File: src/rtl/instruction_fetch_if.sv
// Instruction-fetch bundle: hazard/branch controls, instruction-memory port and IF/ID outputs.
// The master side is the fetch stage; the slave side is memory plus downstream pipeline.
interface instruction_fetch_if;
    logic        start;
    logic        stall;
    logic        branch_taken;
    logic [31:0] branch_target;
    logic [31:0] pc_out;
    logic [31:0] instr_in;
    logic [31:0] ifid_instr;
    logic [31:0] ifid_pc_plus4;
    logic        ifid_valid;
    logic        done;
    logic [15:0] fetch_count;

    modport master (
        input  start, stall, branch_taken, branch_target, instr_in,
        output pc_out, ifid_instr, ifid_pc_plus4, ifid_valid, done, fetch_count
    );

    modport slave (
        output start, stall, branch_taken, branch_target, instr_in,
        input  pc_out, ifid_instr, ifid_pc_plus4, ifid_valid, done, fetch_count
    );
endinterface

File: src/rtl/instruction_fetch.sv
// Fetch stage: program counter, zero-wait instruction-memory addressing and IF/ID register,
// with start-up gating, stall hold, branch redirect/flush and end-of-program halt.
module instruction_fetch #(
    parameter int unsigned MEM_BYTES = 60,
    parameter logic [31:0] RESET_PC  = 32'h0000_0000
) (
    input  logic                clk,
    input  logic                reset,
    instruction_fetch_if.master bus
);
    localparam logic [1:0]  S_IDLE  = 2'd0;
    localparam logic [1:0]  S_FETCH = 2'd1;
    localparam logic [1:0]  S_HALT  = 2'd2;
    localparam logic [31:0] LAST_PC = 32'(MEM_BYTES - 4);

    logic [1:0]  state, state_next;
    logic [31:0] pc, pc_next;
    logic [31:0] ifid_instr, instr_next;
    logic [31:0] ifid_pc_plus4, pc_plus4_next;
    logic        ifid_valid, valid_next;
    logic [15:0] fetch_count, count_next;
    logic        done;

    logic [31:0] target_pc;
    logic [31:0] pc_plus4;

    assign target_pc = {bus.branch_target[31:2], 2'b00};
    assign pc_plus4  = pc + 32'd4;

    // NOTE: every signal gets a default before the case so no path leaves one unassigned (no latches).
    always_comb begin
        state_next    = state;
        pc_next       = pc;
        instr_next    = ifid_instr;
        pc_plus4_next = ifid_pc_plus4;
        valid_next    = ifid_valid;
        count_next    = fetch_count;

        case (state)
            S_IDLE: begin
                pc_next       = RESET_PC;
                instr_next    = 32'h0;
                pc_plus4_next = 32'h0;
                valid_next    = 1'b0;
                if (bus.start) state_next = S_FETCH;
            end
            S_FETCH: begin
                if (bus.branch_taken) begin
                    pc_next       = target_pc;
                    instr_next    = 32'h0;
                    pc_plus4_next = 32'h0;
                    valid_next    = 1'b0;
                    if (target_pc > LAST_PC) state_next = S_HALT;
                end else if (!bus.stall) begin
                    pc_next       = pc_plus4;
                    instr_next    = bus.instr_in;
                    pc_plus4_next = pc_plus4;
                    valid_next    = 1'b1;
                    if (fetch_count != 16'hFFFF) count_next = fetch_count + 16'd1;
                    if (pc_plus4 > LAST_PC) state_next = S_HALT;
                end
            end
            S_HALT: begin
                // PC keeps the last fetch address unless a redirect lands back in range.
                if (bus.branch_taken) begin
                    instr_next    = 32'h0;
                    pc_plus4_next = 32'h0;
                    valid_next    = 1'b0;
                    if (target_pc <= LAST_PC) begin
                        pc_next    = target_pc;
                        state_next = S_FETCH;
                    end
                end else if (!bus.stall) begin
                    instr_next    = 32'h0;
                    pc_plus4_next = 32'h0;
                    valid_next    = 1'b0;
                end
            end
            default: state_next = S_IDLE;
        endcase
    end

    // NOTE: sequential state uses non-blocking assignments so all registers update together.
    always_ff @(posedge clk) begin
        if (reset) begin
            state         <= S_IDLE;
            pc            <= RESET_PC;
            ifid_instr    <= 32'h0;
            ifid_pc_plus4 <= 32'h0;
            ifid_valid    <= 1'b0;
            fetch_count   <= 16'h0;
            done          <= 1'b0;
        end else begin
            state         <= state_next;
            pc            <= pc_next;
            ifid_instr    <= instr_next;
            ifid_pc_plus4 <= pc_plus4_next;
            ifid_valid    <= valid_next;
            fetch_count   <= count_next;
            done          <= (state_next == S_HALT);
        end
    end

    assign bus.pc_out        = pc;
    assign bus.ifid_instr    = ifid_instr;
    assign bus.ifid_pc_plus4 = ifid_pc_plus4;
    assign bus.ifid_valid    = ifid_valid;
    assign bus.done          = done;
    assign bus.fetch_count   = fetch_count;
endmodule

File: src/flat_wrapper.sv
// flat-port wrapper written by rule: the top's interface ports become plain ports
module instruction_fetch_flat 
#(
    parameter int unsigned MEM_BYTES = 60,
    parameter logic [31:0] RESET_PC  = 32'h0000_0000
)
  (clk, reset, bus_start, bus_stall, bus_branch_taken, bus_branch_target, bus_instr_in, bus_pc_out, bus_ifid_instr, bus_ifid_pc_plus4, bus_ifid_valid, bus_done, bus_fetch_count);
  instruction_fetch_if bus_i ();
  input  logic clk;
  input  logic reset;
  input wire logic [$bits(bus_i.start)-1:0] bus_start;
  input wire logic [$bits(bus_i.stall)-1:0] bus_stall;
  input wire logic [$bits(bus_i.branch_taken)-1:0] bus_branch_taken;
  input wire logic [$bits(bus_i.branch_target)-1:0] bus_branch_target;
  input wire logic [$bits(bus_i.instr_in)-1:0] bus_instr_in;
  output wire logic [$bits(bus_i.pc_out)-1:0] bus_pc_out;
  output wire logic [$bits(bus_i.ifid_instr)-1:0] bus_ifid_instr;
  output wire logic [$bits(bus_i.ifid_pc_plus4)-1:0] bus_ifid_pc_plus4;
  output wire logic [$bits(bus_i.ifid_valid)-1:0] bus_ifid_valid;
  output wire logic [$bits(bus_i.done)-1:0] bus_done;
  output wire logic [$bits(bus_i.fetch_count)-1:0] bus_fetch_count;
  assign bus_i.start = bus_start;
  assign bus_i.stall = bus_stall;
  assign bus_i.branch_taken = bus_branch_taken;
  assign bus_i.branch_target = bus_branch_target;
  assign bus_i.instr_in = bus_instr_in;
  assign bus_pc_out = bus_i.pc_out;
  assign bus_ifid_instr = bus_i.ifid_instr;
  assign bus_ifid_pc_plus4 = bus_i.ifid_pc_plus4;
  assign bus_ifid_valid = bus_i.ifid_valid;
  assign bus_done = bus_i.done;
  assign bus_fetch_count = bus_i.fetch_count;
  instruction_fetch #(.MEM_BYTES(MEM_BYTES), .RESET_PC(RESET_PC)) u_core (.clk(clk), .reset(reset), .bus(bus_i));
endmodule
File: config.mk
export PLATFORM = asap7
export DESIGN_NAME = instruction_fetch_flat
export DESIGN_NICKNAME = d
export VERILOG_FILES = /design/src/rtl/instruction_fetch_if.sv /design/src/rtl/instruction_fetch.sv /design/src/flat_wrapper.sv
export SDC_FILE = /design/constraint.sdc
export NUM_CORES = 1
export LEC_CHECK = 0
export BUFFER_PORTS_ARGS = -buffer_cell BUFx2_ASAP7_75t_R
export CORE_MARGIN = 1
export CORE_UTILIZATION = 35
export CORNER = WC
export CTS_CLUSTER_SIZE = 30
export DETAILED_ROUTE_END_ITERATION = 8
export GPL_ROUTABILITY_DRIVEN = 1
export HOLD_SLACK_MARGIN = 15.0
export SYNTH_ARGS = -nofsm -noshare
export SYNTH_HDL_FRONTEND = slang
export SYNTH_SLANG_ARGS = --single-unit
File: constraint.sdc
# times in ps, capacitances in fF
create_clock -name clk -period 665 [get_ports clk]
set_input_delay 133 -clock clk [delete_from_list [all_inputs] [get_ports clk]]
set_output_delay 133 -clock clk [all_outputs]
set_load 0.5 [all_outputs]
==> results.sh, run 1 <==
export IMPL_drt_wl_total_um=2220
export IMPL_reg2reg_to="u_core.state[0]"
export IMPL_rsz0062_at_grt="no"
export IMPL_syn_inst=735
export IMPL_die_x_um=17.8
export IMPL_rows=58
export IMPL_crit_reg2reg_launch="u_core.bus.pc_out[3]"
export IMPL_drt_iter0_markers=185
export IMPL_crit_cells=8
export IMPL_synth_top_area_share_pct=37.0
export IMPL_antenna_diode_count=0
export IMPL_yosys_register_bits=111
export IMPL_port_buffer_count=176
export IMPL_worstPathCellList="OR5x1, OR2x2, OR3x1, NOR2x1, OA222x2, AND4x1, AO21x1, AO21x1"
export IMPL_track_usage_pct=8.17
export IMPL_synth_area_leaders="DFFHQNx1, INVx1, AND2x2"
export IMPL_ant_nets=0
export IMPL_slew_violations=0
export IMPL_dp_hpwl_um=1640
export IMPL_p_leak_nw=1390
export IMPL_worstPathMaxFanout=11
export IMPL_overflow=0
export IMPL_worstSkewPairLatency_ps=103
export IMPL_critPathBufInv=0
export IMPL_cts_repair_resized=0
export IMPL_die_area_um2=317
export IMPL_avgRoutedWirePerCell_um=2.25
export IMPL_path_common_cell="AO21x1"
export IMPL_setup_viol=0
export IMPL_slew_headroom_pct=26.8
export IMPL_r2r_slack_ps=53
export IMPL_cts_setup_buffers=0
export IMPL_path_clk_slew_ps=54
export IMPL_synth_area_um2=87.5
export IMPL_yosys_top_cells_count="INVx1, DFFHQNx1, BUFx2"
export IMPL_n_fill_cell=1305
export IMPL_cts_tree="built"
export IMPL_drc=0
export IMPL_period_share_pct=92.1
export IMPL_firstDrtPassIters=6
export IMPL_synth_seq_area_share_pct=37.0
export IMPL_drv_cap=0
export IMPL_finalSetupTns_ps=0
export IMPL_async_reset_ff_share_pct=0
export IMPL_vdd_drop_max_uv=1260
export IMPL_initial_core_util_pct=35.4
export IMPL_finalHoldViolations=0
export IMPL_power_net_switching_uw=123
export IMPL_hold_class="in -> reg"
export IMPL_ys_warnings_count=1
export IMPL_drive_gt1_share_pct=42.7
export IMPL_yosys_most_used_dff="DFFHQNx1"
export IMPL_cts_buffers=9
export IMPL_hold_buffers=0
export IMPL_yosysMostFrequentCell="INVx1"
export IMPL_gp_congestion=0.548
export IMPL_clk_path_buf_depth=2
export IMPL_fmax_mhz=1630
export IMPL_internal_power_uw=268
export IMPL_startpoint="u_core.bus.pc_out[3]"
export IMPL_grt_pass1_vias=6077
export IMPL_clock_sinks=111
export IMPL_die_h_um=17.8
export IMPL_htreeDepth=3
export IMPL_r2r_cells=8
export IMPL_status="completed"
export IMPL_cp_required_ps=744
export IMPL_worst_pin_slew_ps=234
export IMPL_clock_skew_ps=10.1
export IMPL_pwr_share_comb_pct=29.4
export IMPL_p_per_area_nw_per_um2=3850
export IMPL_netlist_cell_type_count=34
export IMPL_cts_root_buf="BUFx4"
export IMPL_start_kind="flop"
export IMPL_switching_share_pct=31.3
export IMPL_crit_slowest_cell="DFFHQNx1"
export IMPL_max_stage_delay_ps=111
export IMPL_nNetsFinal=936
export IMPL_core_um2=247
export IMPL_endpoint="u_core.state[0]"
export IMPL_crit_type="reg -> reg"
export IMPL_finalCriticalPeriod_ps=612
export IMPL_vias=6830
export IMPL_grt_start_max_net_pins=57
export IMPL_worstPathArrival_ps=692
export IMPL_place_area_um2=99.5
export IMPL_num_io_pins=183
export IMPL_syn_avg_cell_area_um2=0.119
export IMPL_syn_to_final_growth_pct=16.4
export IMPL_seqPwrFrac_pct=46.9
export IMPL_grt_pass1_wl_um=3320
export IMPL_design_area_um2=102
export IMPL_cp_top_family="simple AND/OR/NAND/NOR gates"
export IMPL_cp_end_kind="flop"
export IMPL_synth_top_area_cell="DFFHQNx1"
export IMPL_clkPwrFrac_pct=23.7
export IMPL_avgViaCountPerCell=6.92
[worst min path at each step]
stage / startpoint / endpoint / slack [ps] / cells after the start
2_1_floorplan: u_core.bus.fetch_count[15] / u_core.bus.fetch_count[15] / 81 / 1
3_3_place_gp: u_core.bus.fetch_count[15] / u_core.bus.fetch_count[15] / 91 / 1
3_5_place_dp: u_core.bus.fetch_count[15] / u_core.bus.fetch_count[15] / 90 / 1
4_1_cts: bus_instr_in[25] / u_core.bus.ifid_instr[25] / 76 / 3
5_1_grt: bus_instr_in[22] / u_core.bus.ifid_instr[22] / 70 / 3
6_report: bus_instr_in[25] / u_core.bus.ifid_instr[25] / 80 / 3
[state kept, by name, indices dropped and copies added, names as in the netlist]
signal and count:
u_core.bus.ifid_pc_plus4 30, u_core.bus.pc_out 30, u_core.bus.ifid_instr 32, u_core.bus.fetch_count 16
u_core.bus.ifid_valid 1, u_core.state 2
[through the flow]
stage               hold WS [ps]  setup WS, ps  power (mW)  util [%]  cells
global route                69.5          39.2       0.405      41.2    987
detailed placement          89.8          35.2       0.306      40.3    972
floorplan                   80.7          56.1       0.286         -    738
finish                      79.9          52.5       0.392      41.2    987
CTS                         75.6          57.5       0.395      41.2    987
global placement            90.7          39.0       0.306      40.3    972
[cells by family after synthesis]
kind of cell             synth area share, %
AND/OR/NAND/NOR                         26.0
buffers and inverters                   12.7
AO/OA/AOI/OAI                           21.1
flip-flops                              37.0
XOR/XNOR                                2.75
adder cells (fa/ha/maj)                0.300
other                                 0.0500
[cell type report]
type	count	area, µm²	area share [%]
multi-input combinational	426	43.9	43.1
tie	4	0.175	0.172
tap	116	3.38	3.32
clock buffer	10	1.36	1.33
clock inverter	5	0.962	0.945
timing repair buffer	192	14.2	14.0
sequential	111	32.4	31.8
inverter	123	5.41	5.31
[worst reg2reg max path: stages, from the launching register on]
cell and delay (ps):
DFFHQNx1 111, OR5x1 103, OR2x2 74, OR3x1 89
NOR2x1 35, OA222x2 57, AND4x1 59, AO21x1 36
AO21x1 27
[placed cells by master, fill, tap and decap left out, drive strengths merged, types with 2 or more instances in the layout]
master / instances
AND4: 9
AOI211: 4
OA211: 33
NOR2: 33
OR3: 32
AOI21: 3
OR4: 14
BUF: 202
TIELO: 4
OA21: 25
OAI21: 4
DFFHQN: 111
AO221: 12
NOR3: 3
AND3: 39
AO32: 6
OR5: 7
NAND2: 30
AND2: 56
XNOR2: 14
AO21: 32
CKINVDC: 2
MAJ: 2
AO22: 33
OA22: 2
INV: 126
OR2: 28
[power groups by stage]
| stage | sequential, mW | clock [mW] | combinational, mW |
|---|---|---|---|
| global placement | 0.191 | 0 | 0.115 |
| CTS | 0.184 | 0.0946 | 0.116 |
| finish | 0.184 | 0.0929 | 0.115 |
| floorplan | 0.189 | 0 | 0.0967 |
| detailed placement | 0.191 | 0 | 0.115 |
| global route | 0.185 | 0.0983 | 0.122 |
[routing by layer]
layer	up-vias	routed length, µm	global-route usage (%)
M4	83	247	3.27
M2	3637	955	20.7
M1	2684	-	-
M6	0	0	0
M7	-	0	0
M3	426	959	14.4
M5	0	61	1.91
Power figures use the tool's default switching activity.
==> run 2, diff against run 1 <==
Settings changed: ABC_AREA from default to 1, CORE_UTILIZATION 35 to 45, PLACE_DENSITY from default to 0.7.
==> run 2 against run 1 <==
Combinational power decreased by 31%. Sequential power fell by 5%. Sequential share of layout area fell by 1.9 points. Clock-buffer cell count down 1. Critical endpoint is now u_core.state[1]. Register-to-register slack improved by 20 ps. Synthesized cell count up 7.5%. Final cell count up 6.5%. Worst setup slack gained 20 ps. Global-route usage increased by 1.4 points. Routed wire length decreased by 4.9%.
==> results.sh, run 2 <==
export IMPL_grt_pass1_wl_um=3240
export IMPL_synth_seq_area_share_pct=35.0
export IMPL_finalCriticalPeriod_ps=593
export IMPL_p_leak_nw=1380
export IMPL_final_cell_mix="BUFx2, INVx1, DFFHQNx1"
export IMPL_hold_buffers=0
export IMPL_dp_slack_ps=87.1
export IMPL_clk_path_buf_depth=2
export IMPL_vdd_drop_max_uv=1130
export IMPL_layout_setup_ws_ps=72.3
export IMPL_track_usage_pct=9.52
export IMPL_antenna_diode_count=0
export IMPL_synth_top_area_share_pct=35.0
export IMPL_die_h_um=16.3
export IMPL_synth_top_area_cell="DFFHQNx1"
export IMPL_yosys_most_used_dff="DFFHQNx1"
export IMPL_async_reset_ff_share_pct=0
export IMPL_cts_buffers=9
export IMPL_period_share_pct=89.1
export IMPL_hold_class="in -> reg"
export IMPL_dp_hpwl_um=1650
export IMPL_drt_iter0_markers=79
export IMPL_synth_area_leaders="DFFHQNx1, NOR2x1, INVx1"
export IMPL_crit_slowest_cell="DFFHQNx1"
export IMPL_yosysMostFrequentCell="INVx1"
export IMPL_cp_end_kind="flop"
export IMPL_whs_ps=61.6
export IMPL_p_per_area_nw_per_um2=3160
export IMPL_die_x_um=16.3
export IMPL_worstPathMaxFanout=11
export IMPL_num_io_pins=183
export IMPL_start_kind="flop"
export IMPL_firstDrtPassIters=4
export IMPL_yosys_top_cells_count="INVx1, DFFHQNx1, NOR2x1"
export IMPL_max_stage_delay_ps=118
export IMPL_cp_required_ps=743
export IMPL_clock_sinks=111
export IMPL_slew_violations=0
export IMPL_core_um2=201
export IMPL_synth_area_um2=92.6
export IMPL_netlist_cell_type_count=34
export IMPL_rows=52
export IMPL_cts_setup_buffers=0
export IMPL_drive_gt1_share_pct=35.4
export IMPL_crit_type="reg -> reg"
export IMPL_grt_start_max_net_pins=65
export IMPL_largest_register_ffs=32
export IMPL_htreeDepth=3
export IMPL_port_buffer_count=176
export IMPL_worstHoldPathCells=3
export IMPL_syn_inst=790
export IMPL_nNetsFinal=1011
export IMPL_syn_avg_cell_area_um2=0.117
export IMPL_clock_skew_ps=10.2
export IMPL_initial_core_util_pct=46.1
export IMPL_status="completed"
export IMPL_avgRoutedWirePerCell_um=2.01
export IMPL_worstSkewPairLatency_ps=105
export IMPL_path_clk_slew_ps=55
export IMPL_drc=0
export IMPL_rsz0062_at_grt="no"
export IMPL_ys_warnings_count=1
export IMPL_grt_pass1_vias=6508
export IMPL_cts_repair_resized=0
export IMPL_die_area_um2=267
export IMPL_overflow=0
export IMPL_fmax_mhz=1690
export IMPL_finalHoldViolations=0
export IMPL_gp_congestion=0.558
export IMPL_yosys_register_bits=111
export IMPL_regMostFlops="u_core.bus.ifid_instr"
export IMPL_finalSetupTns_ps=0
export IMPL_worst_pin_slew_ps=169
export IMPL_setup_viol=0
export IMPL_avgViaCountPerCell=6.71
export IMPL_cts_root_buf="BUFx4"
export IMPL_cts_tree="built"
export IMPL_syn_to_final_growth_pct=16.8
export IMPL_ant_nets=0
export IMPL_worstPathCellList="NOR2x1, NAND2x2, NOR2x2, NAND2x1, NOR2x1, XOR2x2, NAND2x1, NOR2x1, INVx1, NOR2x1, AOI21x1, OAI21x1, AOI21x1"
export IMPL_r2r_slack_ps=72
export IMPL_final_util_pct=53.8
export IMPL_worstPathArrival_ps=671
export IMPL_path_common_cell="NOR2x1"
export IMPL_vias=7052
export IMPL_final_common_cell="BUFx2"
export IMPL_drt_wl_total_um=2110
export IMPL_drv_cap=0
export IMPL_slew_headroom_pct=47.1
export IMPL_r2r_cells=13
==> run 2: cell families after synthesis <==
logic type | Yosys count | share of synthesized area (%)
xor+xnor | 5 | 0.866
simple gates | 251 | 25.9
flops | 111 | 35.0
other cells | 1 | 0.0472
buf+inv | 196 | 11.3
compound gates | 226 | 26.9
==> run 2: through the flow <==
| stage | area [µm²] | std cells | power (mW) |
|---|---|---|---|
| 2_1_floorplan | 92.7 | 793 | 0.242 |
| 3_3_place_gp | 106 | 1035 | 0.261 |
| 3_5_place_dp | 106 | 1035 | 0.261 |
| 4_1_cts | 108 | 1051 | 0.343 |
| 5_1_grt | 108 | 1051 | 0.353 |
| 6_report | 108 | 1051 | 0.341 |
==> run 2: worst paths after layout <==
| check | from | to |
|---|---|---|
| setup / recovery | u_core.bus.pc_out[5] | u_core.state[1] |
| hold / removal | bus_branch_target[27] | u_core.bus.pc_out[27] |
| setup reg to reg | u_core.bus.pc_out[5] | u_core.state[1] |
| hold reg to reg | u_core.bus.fetch_count[9] | u_core.bus.fetch_count[9] |
==> run 2: critical path: cells and delay by family, from the launching register on <==
family / cells / cell delay, ps
AO/OA/AOI/OAI: 3 / 58
XOR/XNOR: 1 / 52
buffers and inverters: 1 / 19
flip-flops: 1 / 118
AND/OR/NAND/NOR: 8 / 316
==> run 2: area by class of cell <==
type	count	area (µm²)
clock buffer	9	0.919
tap	104	3.03
fill	1180	92.8
multi-input combinational	482	49.7
inverter	144	6.40
clock inverter	7	1.44
tie	4	0.175
sequential	111	32.4
timing repair buffer	190	14.1
==> run 2: power breakdown <==
| part | internal (mW) | leakage [nW] | switching, mW |
|---|---|---|---|
| logic | 0.0347 | 1070 | 0.0434 |
| clock network | 0.0270 | 31.3 | 0.0605 |
| registers | 0.166 | 286 | 0.00814 |
| total | 0.228 | 1380 | 0.112 |
==> run 2: per-layer routing <==
metal  vias to the layer above  wire length [µm]  track usage [%]
M6                           0                 0                0
M7                           -                 0                0
M5                           4               110             3.52
M4                         102               241             2.65
M1                        2854                 -                -
M3                         419               935             17.6
M2                        3673               825             22.8
